===== src/rtl/pulse_interval_demod.sv =====
// rtl/pulse_interval_demod.sv - pulse-gap interval demodulator with one-entry output buffer
// Optional macro PID_INSIG_SYNC_EN adds a 2-flop input synchronizer (reset to 1).
module pulse_interval_demod #(
    parameter int CNT_W   = 16,
    parameter int DATA_W  = 8,
    parameter int PERIOD0 = 24900,
    parameter int PERIOD1 = 21300,
    parameter int TOL     = 1000,
    parameter int MIN_LOW = 16,
    parameter int TIMEOUT = 49800
) (
    input  logic              clock,
    input  logic              reset,
    input  logic              insig,
    output logic [DATA_W-1:0] out_data,
    output logic              out_valid,
    input  logic              out_ready,
    output logic              sym_err,
    output logic              overflow,
    output logic [7:0]        err_count
);

    localparam int RUN_W = $clog2(MIN_LOW + 1);
    localparam int BC_W  = $clog2(DATA_W + 1);

    localparam logic [31:0] LO0 = 32'((PERIOD0 > TOL) ? PERIOD0 - TOL : 0);
    localparam logic [31:0] HI0 = 32'(PERIOD0 + TOL);
    localparam logic [31:0] LO1 = 32'((PERIOD1 > TOL) ? PERIOD1 - TOL : 0);
    localparam logic [31:0] HI1 = 32'(PERIOD1 + TOL);

    typedef enum logic [1:0] {ARMED, IDLE, MEASURE} state_t;

    state_t            state, state_n;
    logic              sig;
    logic [RUN_W-1:0]  low_run;
    logic              qual;
    logic [CNT_W-1:0]  cnt;
    logic [BC_W-1:0]   bit_cnt;
    logic [DATA_W-1:0] shreg;
    logic [DATA_W-1:0] word_next;
    logic [31:0]       cnt_ext;
    logic              win0, win1, sym_valid;
    logic              start, classify, timeout, complete, bad_sym;

`ifdef PID_INSIG_SYNC_EN
    logic [1:0] sync_q;

    always_ff @(posedge clock) begin
        if (reset) sync_q <= 2'b11;
        else       sync_q <= {sync_q[0], insig};
    end

    assign sig = sync_q[1];
`else
    assign sig = insig;
`endif

    // Run length saturates at MIN_LOW so a long gap yields exactly one qualified edge.
    always_ff @(posedge clock) begin
        if (reset)                         low_run <= '0;
        else if (sig)                      low_run <= '0;
        else if (low_run != RUN_W'(MIN_LOW)) low_run <= low_run + RUN_W'(1);
    end

    assign qual = !sig && (low_run == RUN_W'(MIN_LOW - 1));

    assign cnt_ext   = 32'(cnt);
    assign win0      = (cnt_ext >= LO0) && (cnt_ext <= HI0);
    assign win1      = (cnt_ext >= LO1) && (cnt_ext <= HI1);
    assign sym_valid = win0 || win1;
    assign word_next = {win1, shreg[DATA_W-1:1]};
    assign complete  = classify && sym_valid && (bit_cnt == BC_W'(DATA_W - 1));
    assign bad_sym   = timeout || (classify && !sym_valid);

    always_ff @(posedge clock) begin
        if (reset) state <= ARMED;
        else       state <= state_n;
    end

    always_comb begin
        state_n  = state;
        start    = 1'b0;
        classify = 1'b0;
        timeout  = 1'b0;
        case (state)
            ARMED: state_n = IDLE;
            IDLE: begin
                if (qual) begin
                    start   = 1'b1;
                    state_n = MEASURE;
                end
            end
            MEASURE: begin
                if (cnt == CNT_W'(TIMEOUT)) begin
                    timeout = 1'b1;
                    state_n = IDLE;
                end else if (qual) begin
                    classify = 1'b1;
                end
            end
            default: state_n = ARMED;
        endcase
    end

    always_ff @(posedge clock) begin
        if (reset) begin
            cnt       <= '0;
            bit_cnt   <= '0;
            shreg     <= '0;
            out_data  <= '0;
            out_valid <= 1'b0;
            sym_err   <= 1'b0;
            overflow  <= 1'b0;
            err_count <= '0;
        end else begin
            sym_err <= bad_sym;
            if (start || timeout) begin
                cnt     <= '0;
                bit_cnt <= '0;
            end else if (classify) begin
                // The qualifying edge itself is cycle 1 of the next interval.
                cnt <= CNT_W'(1);
                if (!sym_valid) begin
                    bit_cnt <= '0;
                end else begin
                    shreg   <= word_next;
                    bit_cnt <= complete ? '0 : bit_cnt + BC_W'(1);
                end
            end else if (state == MEASURE && cnt != '1) begin
                cnt <= cnt + CNT_W'(1);
            end

            if (complete && out_valid && !out_ready) begin
                overflow <= 1'b1;
            end else if (complete) begin
                out_data  <= word_next;
                out_valid <= 1'b1;
            end else if (out_valid && out_ready) begin
                out_valid <= 1'b0;
            end

            if (bad_sym && err_count != 8'hFF) err_count <= err_count + 8'd1;
        end
    end

endmodule


===== config.mk =====
export PLATFORM = ihp-sg13g2
export DESIGN_NAME = pulse_interval_demod
export DESIGN_NICKNAME = d
export VERILOG_FILES = /design/src/rtl/pulse_interval_demod.sv
export SDC_FILE = /design/constraint.sdc
export NUM_CORES = 1
export LEC_CHECK = 0
export ABC_AREA = 1
export BUFFER_PORTS_ARGS = -buffer_cell sg13g2_buf_2
export CORE_ASPECT_RATIO = 0.75
export CORE_MARGIN = 22
export CORE_UTILIZATION = 53
export DETAILED_ROUTE_END_ITERATION = 16
export GPL_ROUTABILITY_DRIVEN = 0
export PLACE_DENSITY_LB_ADDON = 0.12
export SLEW_MARGIN = 20
export SYNTH_ARGS = -nofsm -noshare
export SYNTH_HDL_FRONTEND = slang
export SYNTH_SLANG_ARGS = --single-unit

===== constraint.sdc =====
create_clock -name clock -period 1.4 [get_ports clock]
set_clock_uncertainty 0.2 [all_clocks]
set_input_delay 0.28 -clock clock [delete_from_list [all_inputs] [get_ports clock]]
set_output_delay 0.28 -clock clock [all_outputs]
set_load 0.05 [all_outputs]

# Word level (Yosys, flattened, before mapping)
# Index checks and enable logic that the tools add are counted.
# W data, S select, Z words.
# totals
mem_bits_ro	0
ff_bits	54
latch_bits	0
ramBits	0
in_bits	4
mem_count	0
output_inout_bits	19
word_cells	73
# op_classes
addsub	4
div_mod_pow	0
mul	0
reduce_logical	27
mux	15
n_lt_le_gt_ge	4
bitwise	2
shift	0
eq_ne	10
# ops
cell	count
$ge A16 B15 Y1 const B	2
$le A16 B15 Y1 const B	2
$add A16 B1 Y16 const B	1
$eq A16 B16 Y1 const B	1
$ne A16 B16 Y1 const B	1
$logic_and A1 B1 Y1	11
$mux W1	10
$add A8 B1 Y8 const B	1
$mux W4	2
$ne A8 B8 Y1 const B	1
$pmux W2 S3	1
$reduce_and A2 Y1	3
$add A5 B1 Y5 const B	1
$eq A5 B4 Y1 const B	1
$ne A5 B5 Y1 const B	1
$add A4 B1 Y4 const B	1
$eq A4 B3 Y1 const B	1
$mux W2	2
$ne A2 B2 Y1 const B	2
$reduce_bool A2 Y1	2
$reduce_or A2 Y1	2
$logic_not A1 Y1	3
$logic_or A1 B1 Y1	3
$reduce_and A3 Y1	1
5 further kinds	6

# Logic depth before layout (Yosys ltp)
# Gate-level depths: netlist (run 1).
# depth
ltp_word	11
depth_mapped	14
depth_no_buf	13

# Worst setup path after synthesis (run 1)
# No wires, ideal clock.
# synth_timing
path_type	reg-to-reg
from	reg err_count[0]
to	reg err_count[3]
slack_ps	-190
setup_ps	126
stages_incl_launch_ff	11
t_arrival_ps	1264
path_buffers	0
synth_period_minus_slack_ps	1590
t_required_ps	1074
path_cell_list	dfrbpq_1 -> nand2_1 -> nor2b_1 -> nand2_1 -> nor2b_1 -> nand2_1 -> nor2b_1 -> nand2_2 -> nand2_2 -> nand2_1 -> a21oi_1
# synth_via
elab_chain_cells	2
elab_cells_between_ends	3
cone_classes	add/sub (1); eq/ne (1); reduce/logical (1)
# synth_rtl
element	line	rtl
start, declared	20	output logic [7:0] err_count
start signal, assigned	142	if (bad_sym && err_count != 8'hFF) err_count <= err_count + 8'd1;
branches (longest 2 deep; another with $add A8 B1 Y8)	n/a	
# Several ways; the timed one is not identified.
# A chain may end at the register's enable or synchronous reset.

# Final worst setup path (run 1)
# layout_timing
from	reg cnt[14]
to	reg shreg[3]
# layout_via
elab_chain_cells	6
elab_cells_between_ends	15
cone_classes	order compare (4); eq/ne (1); mux (4); bitwise (1); reduce/logical (5)
# layout_rtl
element	line	rtl
start, declared	37	logic [CNT_W-1:0] cnt;
start signal, assigned	130	cnt <= cnt + CNT_W'(1);
branches (longest 5 deep; another with $ge A16 B15 Y1)	n/a	
$reduce_and A3 Y1 (no source line) *	n/a	
end signal, assigned	126	shreg <= word_next;
end, declared	39	logic [DATA_W-1:0] shreg;
# Every way passes the cells marked *.

==> parameters.txt, run 1 <==
Parameter                              Value

Timing
  Worst-Margin Slew    0.224 ns
  Count of pins over their slew limit    0
  Final setup margin    -0.239 ns
  Maximum operating frequency    610 MHz
  Period utilization    1.17
  Number of failing hold endpoints at the final stage    0
  Setup repair after global routing missed its margin    true
  Worst slew margin    0.911
  Final worst path period need    1.64 ns
  Endpoints failing setup    47
  Number of max-fanout violations in the final report    0

Setup path
  Max stage delay cell, worst path    sg13g2_dfrbpq_2
  Type of element capturing the critical path    register
  Crit-path leading delay family    simple AND/OR/NAND/NOR gates
  Critical path type    reg2reg
  Maximum single-stage delay on the critical path    0.22 ns
  Max FO, Critical Path    7
  List of cells traversed by the critical path    buf_2 > nand2_2 > inv_2 > nand2_2 > nor3_2 > nand3_1 > nand2_2 > nor2_2 > buf_1 > nand2_2 > buf_8 > buf_16 > buf_16 > o21ai_1 > a21oi_1
  Crit start category    register
  Data required time of the critical path    1.31 ns
  Slack of the worst reg-to-reg path    -0.24 ns
  Number of buffers and inverters on the critical path    6
  Data arrival, critical path    1.55 ns
  WP depth    15
  Critical Path Most Common Cell    sg13g2_nand2_2
  Reg2Reg Depth    15

Power and ir drop
  Worst supply voltage drop on vdd    0.00853 V
  Pwr Density    363 nW/um2
  Net switching power of the design    386 uW
  Leakage power    169 nW
  Portion of total power attributed to combinational logic    0.025
  Int Pwr    2.33 mW
  Clock power frac    0.222
  Switching Share    0.142
  Sequential share of power    0.753

Drt
  WL final    11200 um
  Mean number of vias per cell    5.24
  Number of remaining DRC errors    0
  Detailed Routing Iterations Pass 1    4
  DRT antenna net count    0
  Initial DRC Count    201
  Routed length per placed instance    19.8 um
  Vias post-DR    2966

Synth
  Leading cell type by number of instances after synthesis    sg13g2_nand2_1
  Sequential-to-total area share from yosys stat    0.519
  Synth Register Bits    53
  Avg Cell Area, Syn    14.5 um2
  Area contributors post-synth    sg13g2_dfrbpq_1 52%, sg13g2_nand2_1 8.4%, sg13g2_a21oi_1 7.3%
  Area of the mapped netlist    5000 um2
  Cell count after synthesis    346
  Distinct cell type count after synthesis    26
  Yosys top cell by area    sg13g2_dfrbpq_1
  Post-synth top area share    0.519
  Most frequent cells after synthesis    58 x sg13g2_nand2_1, 53 x sg13g2_dfrbpq_1, 44 x sg13g2_inv_1
  Prevailing post-synth register cell    sg13g2_dfrbpq_1
  Warnings from Yosys    1

Placed design
  Post-DP HPWL    7020 um
  Instance area at placement    6260 um2
  Setup slack at placement    -0.242 ns
  Input/output buffers    22

Finish
  Count of nets after finishing    566
  Number of antenna repair diodes    0
  Core utilization of the finished layout    0.806
  Layout cell share with drive strength beyond 1    0.334
  Synthesis-to-finish area growth    49.9%
  Final cell area excluding filler cells    7500 um2

GRT
  Number of antenna violations at the first check in global routing    0
  Wire length of the first global-routing pass    16900 um
  GRT Overall Usage    0.0740
  Remaining global-route overflow    0
  Via count of the first global-routing pass    2899
  Pin count of the biggest net entering global routing    9

Run status
  Status    finished with violations
  Failing checks    negative setup slack

Clock network
  CTS tree    built
  Sinks on the clock net    53
  Clock Pin Slew Worst Setup and Hold Paths    0.05 ns
  Clock buffers created by TritonCTS    9
  Worst-skew pair later-pin latency    0.24 ns
  Clock tree root driver cell    sg13g2_buf_4
  # H-tree levels    3
  Buffers from clock root to sink, at most    2

Floorplanning
  Inserted tap cell count    0
  Initial standard-cell utilization of the core    0.538
  Width of the die    156 um
  Die area    20000 um2
  Y dimension of the die    128 um
  Core Region    9300 um2
  I/O pin cnt    23
  Placement Rows    22

Min path
  Class of the tightest hold or removal check    in2reg
  Min-Delay Path Depth    4

Flow run
  Count of max-cap constraint violations    0
==> power by group through the flow <==
stage	Clock, mW	Combinational (mW)	Sequential [mW]
5_1_grt	0.675	0.0756	2.04
4_1_cts	0.614	0.0602	2.05
3_5_place_dp	0	0.0522	2.08
3_3_place_gp	0	0.0503	2.08
2_1_floorplan	0	0.0353	2.08
6_report	0.603	0.0674	2.05
==> final cells by class <==
type | instances | area (um2)
tie | 53 | 385
inverter | 45 | 261
multi-input combinational | 240 | 2470
clock inverter | 3 | 16.3
clock buffer | 12 | 152
sequential | 53 | 2630
timing repair buffer | 160 | 1580
fill | 359 | 1800
==> worst reg2reg max path: cells and delay by family (launching register included) <==
kind                   cells  stage delay, ns
AO/OA/AOI/OAI              2            0.15
buffers and inverters      6            0.42
flip-flops                 1            0.22
AND/OR/NAND/NOR            7            0.52
==> through the flow <==
stage | hold slack (ns) | power (mW) | setup TNS [ns] | std cells
4_1_cts | 0.0679 | 2.72 | -4.86 | 554
6_report | 0.0812 | 2.72 | -8.42 | 566
3_5_place_dp | 0.0745 | 2.13 | -7.37 | 504
3_3_place_gp | 0.0697 | 2.13 | -5.57 | 504
5_1_grt | 0.0631 | 2.80 | -13.60 | 566
2_1_floorplan | 0.0507 | 2.11 | -0.122 | 398
==> registers in the layout (all words and copies together), names as in the netlist <==
register	count
bit_cnt	4
err_count	8
out_data	8
state	2
low_run	5
shreg	7
sym_err	1
out_valid	1
cnt	16
overflow	1
==> layer usage <==
metal   up-vias  track usage  wire, um  share of wire
Metal2     1303        0.202      6410           0.57
Metal5        -            0        12         0.0011
Metal3      114        0.107      4220           0.38
Metal1     1547            -         -              -
Metal4        2            0       583          0.052
==> cells in the final DEF (no fill, tap or decap), drive strengths merged, types with 4 or more instances in the layout <==
master    n
nor3     24
inv      48
buf     171
nor2     40
nand3    28
nor2b     8
nand2b    6
xor2      4
a21oi    40
nand2    65
o21ai    13
dfrbpq   53
tiehi    53
==> timing repair <==
action,4_1_cts,5_1_grt
endpoints found under the setup margin,46,48
setup buffers,36,22
gates resized for setup,66,72
hold buffers,1,0
pin swaps,27,38
endpoints found under the hold margin,3,0
==> final timing paths <==
kind,from,to
setup / recovery,cnt[14]$_SDFFE_PP0P_,shreg[3]$_SDFFE_PP0P_
hold / removal,out_ready,overflow$_SDFFE_PP0P_
setup reg to reg,cnt[14]$_SDFFE_PP0P_,shreg[3]$_SDFFE_PP0P_
hold reg to reg,overflow$_SDFFE_PP0P_,overflow$_SDFFE_PP0P_
==> cells by family after synthesis <==
family	share of synthesized area
buffers and inverters	0.0620
AND/OR/NAND/NOR	0.301
other	0.00145
AO/OA/AOI/OAI	0.0961
flip-flops	0.519
XOR/XNOR	0.0203
No activity file was read; power rests on OpenSTA's default activity.
==> inputs of run 2 (changes only) <==
--- a/config.mk
+++ b/config.mk
@@ -6,9 +6,9 @@
 export NUM_CORES = 1
 export LEC_CHECK = 0
-export ABC_AREA = 1
+export ABC_AREA = 0
 export BUFFER_PORTS_ARGS = -buffer_cell sg13g2_buf_2
 export CORE_ASPECT_RATIO = 0.75
-export CORE_MARGIN = 22
-export CORE_UTILIZATION = 53
+export CORE_MARGIN = 20
+export CORE_UTILIZATION = 54
 export DETAILED_ROUTE_END_ITERATION = 16
 export GPL_ROUTABILITY_DRIVEN = 0
--- a/constraint.sdc
+++ b/constraint.sdc
@@ -3,3 +3,3 @@
 set_input_delay 0.28 -clock clock [delete_from_list [all_inputs] [get_ports clock]]
 set_output_delay 0.28 -clock clock [all_outputs]
-set_load 0.05 [all_outputs]
+set_load 0.1 [all_outputs]
==> run 2 against run 1 <==
  * The flow still finishes with violations (negative setup slack)
  * Count of clock-buffer cells in the layout grew 1
  * First-iteration DRC count shrank 30%
  * Design area shrank 5.3%
  * Total power shrank 0.16%
  * Synthesized cell count shrank 11%
  * Critical path type unchanged
  * Critical endpoint is now shreg[4]$_SDFFE_PP0P_
  * Highest routed layer is now Metal4
==> parameters.txt, run 2 <==
Parameter                              Value

Timing
  Period utilization    1.21 (+0.0407)
  Total negative slack for setup checks    -10.53 ns (-2.11 ns)
  Endpoints failing setup    46 (-2.1%)
  Maximum operating frequency    590 MHz (-3.4%)
  Number of max-fanout violations in the final report    0 (unchanged)
  Number of failing hold endpoints at the final stage    0 (unchanged)
  Final setup margin    -0.296 ns (-0.0569 ns)
  Setup repair after global routing missed its margin    true
  Count of pins over their slew limit    0 (unchanged)
  Worst-Margin Slew    0.222 ns (-0.00262 ns)
  Worst slew margin    0.912 (+0.00104)
  Final worst path period need    1.70 ns (+0.0569 ns)

Synth
  Sequential-to-total area share from yosys stat    0.500 (-0.0187)
  Distinct cell type count after synthesis    37 (+42%)
  Leading cell type by number of instances after synthesis    sg13g2_dfrbpq_1
  Yosys top cell by area    sg13g2_dfrbpq_1
  Post-synth top area share    0.500 (-0.0187)
  Warnings from Yosys    1 (unchanged)
  Synth Register Bits    53 (unchanged)
  Area of the mapped netlist    5190 um2 (+3.7%)
  Cell count after synthesis    308 (-11%)
  Prevailing post-synth register cell    sg13g2_dfrbpq_1
  Area contributors post-synth    sg13g2_dfrbpq_1 50%, sg13g2_a21oi_1 4.4%, sg13g2_nand2_1 3.8%
  Most frequent cells after synthesis    53 x sg13g2_dfrbpq_1, 27 x sg13g2_nand2_1, 26 x sg13g2_nor2_1
  Avg Cell Area, Syn    16.9 um2 (+17%)

Setup path
  List of cells traversed by the critical path    buf_1 > nor4_2 > nand4_1 > or4_1 > buf_2 > buf_2 > nand3_1 > a21oi_2 > buf_8 > buf_1 > nand2_2 > a21oi_2
  Data required time of the critical path    1.33 ns (+0.02 ns)
  Type of element capturing the critical path    register
  Critical path type    reg2reg
  Max stage delay cell, worst path    sg13g2_or4_1
  Maximum single-stage delay on the critical path    0.28 ns (+0.06 ns)
  Data arrival, critical path    1.62 ns (+0.07 ns)
  Crit start category    register
  Max FO, Critical Path    8 (+1)

Drt
  Initial DRC Count    141 (-30%)
  WL final    10100 um (-10%)
  Routed length on Metal3    4430 um (+4.9%)
  Detailed Routing Iterations Pass 1    4 (unchanged)
  Vias post-DR    2689 (-9.3%)
  DRT antenna net count    0 (unchanged)
  Metal4 wirelength from detailed routing    308 um (-47%)
  Mean number of vias per cell    5.34 (+1.8%)
  Routed length per placed instance    20.0 um (+1.0%)
  Number of remaining DRC errors    0 (unchanged)
  Wire length the detailed router placed on Metal2    5360 um (-16%)

GRT
  Wire length of the first global-routing pass    15900 um (-5.7%)
  Via count of the first global-routing pass    2769 (-4.5%)
  Pin count of the biggest net entering global routing    9 (unchanged)
  Remaining global-route overflow    0 (unchanged)
  Number of antenna violations at the first check in global routing    0 (unchanged)
  GRT Overall Usage    0.0711 (-0.00292)

Power and ir drop
  Leakage power    160 nW (-5.5%)
  Worst supply voltage drop on vdd    0.00511 V (-40%)
  Pwr Density    382 nW/um2 (+5.5%)

Clock network
  Sinks on the clock net    53 (unchanged)
  Clock tree root driver cell    sg13g2_buf_4
  Clock buffers created by TritonCTS    9 (unchanged)
  Worst-skew pair later-pin latency    0.24 ns (about the same)
  CTS tree    built
  Clock Pin Slew Worst Setup and Hold Paths    0.05 ns (about the same)
  Buffers from clock root to sink, at most    2 (unchanged)
  Number of buffers added to fix hold violations after cts    0 (-1)
  # H-tree levels    3 (unchanged)

Run status
  Status    finished with violations
  Failing checks    negative setup slack

Finish
  Core utilization of the finished layout    0.793 (-0.0136)
  Synthesis-to-finish area growth    36.7%
  Most frequent standard cell in the layout excluding fill and tap cells    sg13g2_buf_1
  Final cell area excluding filler cells    7100 um2 (-5.3%)
  Flip-flop count of the largest register, all copies and words added    16 (unchanged)
  Most flop-heavy register    cnt
  Number of antenna repair diodes    0 (unchanged)
  Registers with the most flip-flops    cnt x16, err_count x8, out_data x8
  Count of nets after finishing    503 (-11%)
  Layout cell share with drive strength beyond 1    0.262 (-0.0720)
  Commonest non-fill, non-tap cells in the layout    85 x sg13g2_buf_1, 53 x sg13g2_tiehi, 47 x sg13g2_buf_2

Floorplanning
  Width of the die    153 um (-1.9%)
  I/O pin cnt    23 (unchanged)
  Die area    19100 um2 (-4.4%)
  Inserted tap cell count    0 (unchanged)
  Core Region    8950 um2 (-3.7%)
  Y dimension of the die    125 um (-2.5%)
  Placement Rows    21 (-4.5%)
  Initial standard-cell utilization of the core    0.580 (+0.0417)

Flow run
  Count of max-cap constraint violations    0 (unchanged)

Placed design
  Input/output buffers    22 (unchanged)
  Post-DP HPWL    7050 um (+0.37%)
  Instance area at placement    6430 um2 (+2.7%)

Min path
  Class of the tightest hold or removal check    in2reg
-- run 2: cell types whose count changed in the layout (fill, tap and decap cells not counted), sizes merged, moves of 11 or more --
| cell | delta |
|---|---|
| nor2 | -14 |
| a21oi | -14 |
| buf | -17 |
| inv | -37 |
| nor3 | -14 |
| nand4 | +11 |
| and2 | +12 |
| nand2 | -38 |
-- run 2: per-layer routing --
metal	global-route usage	part of all wire
Metal2	0.174	0.53
Metal3	0.118	0.44
Metal4	0	0.030
Metal5	0	0
-- run 2: critical path, delay by kind of cell (launching register included) --
family,cells,cell delay [ns]
AND/OR/NAND/NOR,5,0.62
AO/OA/AOI/OAI,2,0.13
buffers and inverters,5,0.43
flip-flops,1,0.20
-- run 2: area by class of cell --
class	count	area, um2
inverter	8	43.5
clock buffer	13	160
fill	371	1860
tie	53	385
multi-input combinational	233	2560
timing repair buffer	141	1300
clock inverter	3	16.3
sequential	53	2630
-- run 2: path summary, 6_finish.rpt --
check                        start                     to  slack, ns  depth (start not counted)
max            cnt[6]$_SDFFE_PP0P_  shreg[4]$_SDFFE_PP0P_      -0.30                         12
min                          reset     sym_err$_SDFF_PP0_       0.04                          2
max reg2reg    cnt[6]$_SDFFE_PP0P_  shreg[4]$_SDFFE_PP0P_      -0.30                         12
min reg2reg  overflow$_SDFFE_PP0P_  overflow$_SDFFE_PP0P_       0.09                          2
-- run 2: cells by family after synthesis --
| logic type | Yosys count | share of synthesized area |
|---|---|---|
| AND/OR/NAND/NOR | 167 | 0.304 |
| other | 1 | 0.00140 |
| AO/OA/AOI/OAI | 41 | 0.0814 |
| multiplexers | 8 | 0.0280 |
| buffers and inverters | 21 | 0.0371 |
| flip-flops | 53 | 0.500 |
| XOR/XNOR | 17 | 0.0475 |
-- run 2: report_power, final --
group          switching [mW]  internal, mW
Clock                   0.337         0.276
Sequential            0.00146          2.04
Combinational          0.0397        0.0164
-- run 2: stage by stage --
stage	worst slack [ns]	hold slack (ns)	power [mW]	cells
final	-0.296	0.0410	2.71	504
after global routing	-0.400	0.0341	2.78	504
after CTS	-0.208	0.0360	2.73	492
after detailed placement	-0.215	0.0783	2.12	454
after global placement	-0.195	0.0801	2.12	454
after floorplan	-0.186	0.0655	2.11	360
-- run 2: timing repair --
item | CTS | global route
setup endpoints to repair | 46 | 47
pin swaps | 50 | 28
setup buffers | 23 | 14
hold endpoints to repair | 0 | 0
gates resized for setup | 37 | 15
==> inputs of run 3 (changes only) <==
CORE_MARGIN = 24   (was 20)
GPL_TIMING_DRIVEN = 0   (was unset)
==> run 3 against run 2 <==
  * The run still ends with negative setup slack unresolved
  * Sequential share of layout area shrank 1.1 points
  * Flip-flop and latch count is the same
  * Combinational power grew 33%
  * Hold slack gained 0.032 ns
  * Final cell count shrank 2.2%
  * Count of clock-buffer cells in the layout is the same
  * Design area grew 3.1%
  * Global-route usage grew 0.41 points
  * Total power grew 0.99%
  * Clock power grew 1%
  * Largest power group unchanged
==> parameters.txt, run 3 (synthesis results as in run 2) <==
Parameter                              Value

Run status
  Status    finished with violations
  Failing checks    negative setup slack

Clock network
  Sinks on the clock net    53 (unchanged)
  # H-tree levels    3 (unchanged)
  Clock Pin Slew Worst Setup and Hold Paths    0.06 ns (about the same)
  Clock tree root driver cell    sg13g2_buf_4
  Clock buffers created by TritonCTS    9 (unchanged)
  Worst-skew pair later-pin latency    0.24 ns (about the same)
  Buffers from clock root to sink, at most    2 (unchanged)
  CTS tree    built

Floorplanning
  Core Region    8950 um2 (unchanged)
  Die area    21400 um2 (+12%)
  Width of the die    161 um (+5.2%)
  Y dimension of the die    133 um (+6.4%)
  Placement Rows    21 (unchanged)
  Inserted tap cell count    0 (unchanged)
  I/O pin cnt    23 (unchanged)
  Initial standard-cell utilization of the core    0.580 (unchanged)

Drt
  Number of remaining DRC errors    0 (unchanged)
  Routed length per placed instance    26.0 um (+30%)
  DRT antenna net count    0 (unchanged)
  Routed length on Metal3    5200 um (+17%)
  Metal4 wirelength from detailed routing    1240 um (+300%)
  Detailed Routing Iterations Pass 1    4 (unchanged)
  WL final    12800 um (+27%)
  Highest routing layer actually used    Metal4
  Vias post-DR    2936 (+9.2%)
  Initial DRC Count    228 (+62%)
  Mean number of vias per cell    5.96 (+12%)
  Wire length the detailed router placed on Metal2    6370 um (+19%)

Flow run
  Count of max-cap constraint violations    0 (unchanged)

Setup path
  Worst reg2reg path startpoint    cnt[6]$_SDFFE_PP0P_
  Max FO, Critical Path    8 (unchanged)
  Data arrival, critical path    1.83 ns (+0.21 ns)
  Slack of the worst reg-to-reg path    -0.51 ns (-0.21 ns)
  Critical path type    reg2reg
  Type of element capturing the critical path    register
  Data required time of the critical path    1.32 ns (about the same)
  Crit. Startpoint    cnt[6]$_SDFFE_PP0P_
  Crit start category    register

GRT
  Number of antenna violations at the first check in global routing    0 (unchanged)
  Remaining global-route overflow    0 (unchanged)
  Pin count of the biggest net entering global routing    9 (unchanged)
  GRT Overall Usage    0.0752 (+0.00406)
  Via count of the first global-routing pass    2842 (+2.6%)
  Wire length of the first global-routing pass    18600 um (+16%)

Min path
  Worst Hold Launch    out_ready
  Class of the tightest hold or removal check    in2reg

Timing
  Worst hold-check slack    0.0730 ns (+0.0320 ns)
  Final setup margin    -0.507 ns (-0.211 ns)
  Number of failing hold endpoints at the final stage    0 (unchanged)
  Worst slew margin    0.900 (-0.0111)
  Endpoints failing setup    48 (+4.3%)
  Period utilization    1.36 (+0.150)
  Final worst path period need    1.91 ns (+0.211 ns)
  Number of max-fanout violations in the final report    0 (unchanged)
  Setup repair after global routing missed its margin    true
  Maximum operating frequency    524 MHz (-11%)
  Count of pins over their slew limit    0 (unchanged)
  Worst-Margin Slew    0.250 ns (+0.0280 ns)

Finish
  Flip-flop count of the largest register, all copies and words added    16 (unchanged)
  Count of nets after finishing    492 (-2.2%)
  Layout cell share with drive strength beyond 1    0.294 (+0.0322)
  Final cell count without fillers    493 (-2.2%)
  Commonest non-fill, non-tap cells in the layout    74 x sg13g2_buf_1, 53 x sg13g2_tiehi, 35 x sg13g2_buf_2
  Most frequent standard cell in the layout excluding fill and tap cells    sg13g2_buf_1
  Synthesis-to-finish area growth    40.9%
  Number of antenna repair diodes    0 (unchanged)
  Registers with the most flip-flops    cnt x16, err_count x8, out_data x8
  Most flop-heavy register    cnt

Placed design
  Post-DP HPWL    7230 um (+2.6%)
  # placed instances    394 (-13%)
  Input/output buffers    21 (-4.5%)
  Setup slack at placement    -0.986 ns (-0.771 ns)

Power and ir drop
  Leakage power    161 nW (+1.2%)
  Worst supply voltage drop on vdd    0.00595 V (+17%)
  Total design power    2.74 mW (+0.99%)
  Pwr Density    375 nW/um2 (-2.0%)
[run 3: stage by stage]
stage / utilization / area (um2) / setup TNS [ns]
final: 0.817 / 7320 / -17.67
after global routing: 0.817 / 7320 / -21.84
after CTS: 0.785 / 7030 / -9.66
after detailed placement: 0.668 / 5980 / -23.92
after global placement: 0.657 / 5880 / -10.62
after floorplan: - / 5690 / -3.72
[run 3: cell type report]
class	count	area [um2]
clock buffers	13	160
plain buffers	10	194
inverters	8	45.4
repair buffers	120	1280
flip-flops and latches	53	2640
tie cells	53	385
clock inverters	3	16.3
fillers	319	1640
multi-input cells	233	2600
[run 3: repair_timing]
item                       CTS  global route
pin swaps                   43            29
cloned                       0             0
setup buffers               74            29
gates resized for setup     54            37
hold buffers                 2             0
hold endpoints to repair     2             0
setup endpoints to repair   47            49
[run 3: report_power, final]
group          internal (mW)  switching, mW
Combinational         0.0267         0.0481
Sequential              2.04        0.00165
Clock                  0.276          0.345
Total                   2.35          0.395
[run 3: path summary, 6_finish.rpt]
kind | endpoint | depth (start not counted)
worst max-delay path | err_count[1]$_SDFFE_PP0P_ | 12
worst min-delay path | out_valid$_SDFFE_PP0P_ | 3
worst max register to register | err_count[1]$_SDFFE_PP0P_ | 12
worst min register to register | bit_cnt[3]$_SDFFE_PP0P_ | 2
[run 3: routing by layer]
layer   up-vias  track usage
Metal5        -            0
Metal4        0      0.00191
Metal3      184        0.114
Metal2     1311        0.194
Metal1     1441            -
[run 3: critical path, stage by stage (launching register included)]
cell,delay (ns)
sg13g2_dfrbpq_2,0.20
sg13g2_buf_4,0.08
sg13g2_nor4_2,0.15
sg13g2_nand4_1,0.13
sg13g2_buf_2,0.11
sg13g2_buf_2,0.09
sg13g2_nor4_2,0.19
sg13g2_buf_1,0.14
sg13g2_and2_2,0.13
sg13g2_buf_8,0.10
sg13g2_nand2_2,0.06
sg13g2_a21o_1,0.13
sg13g2_a21oi_1,0.07
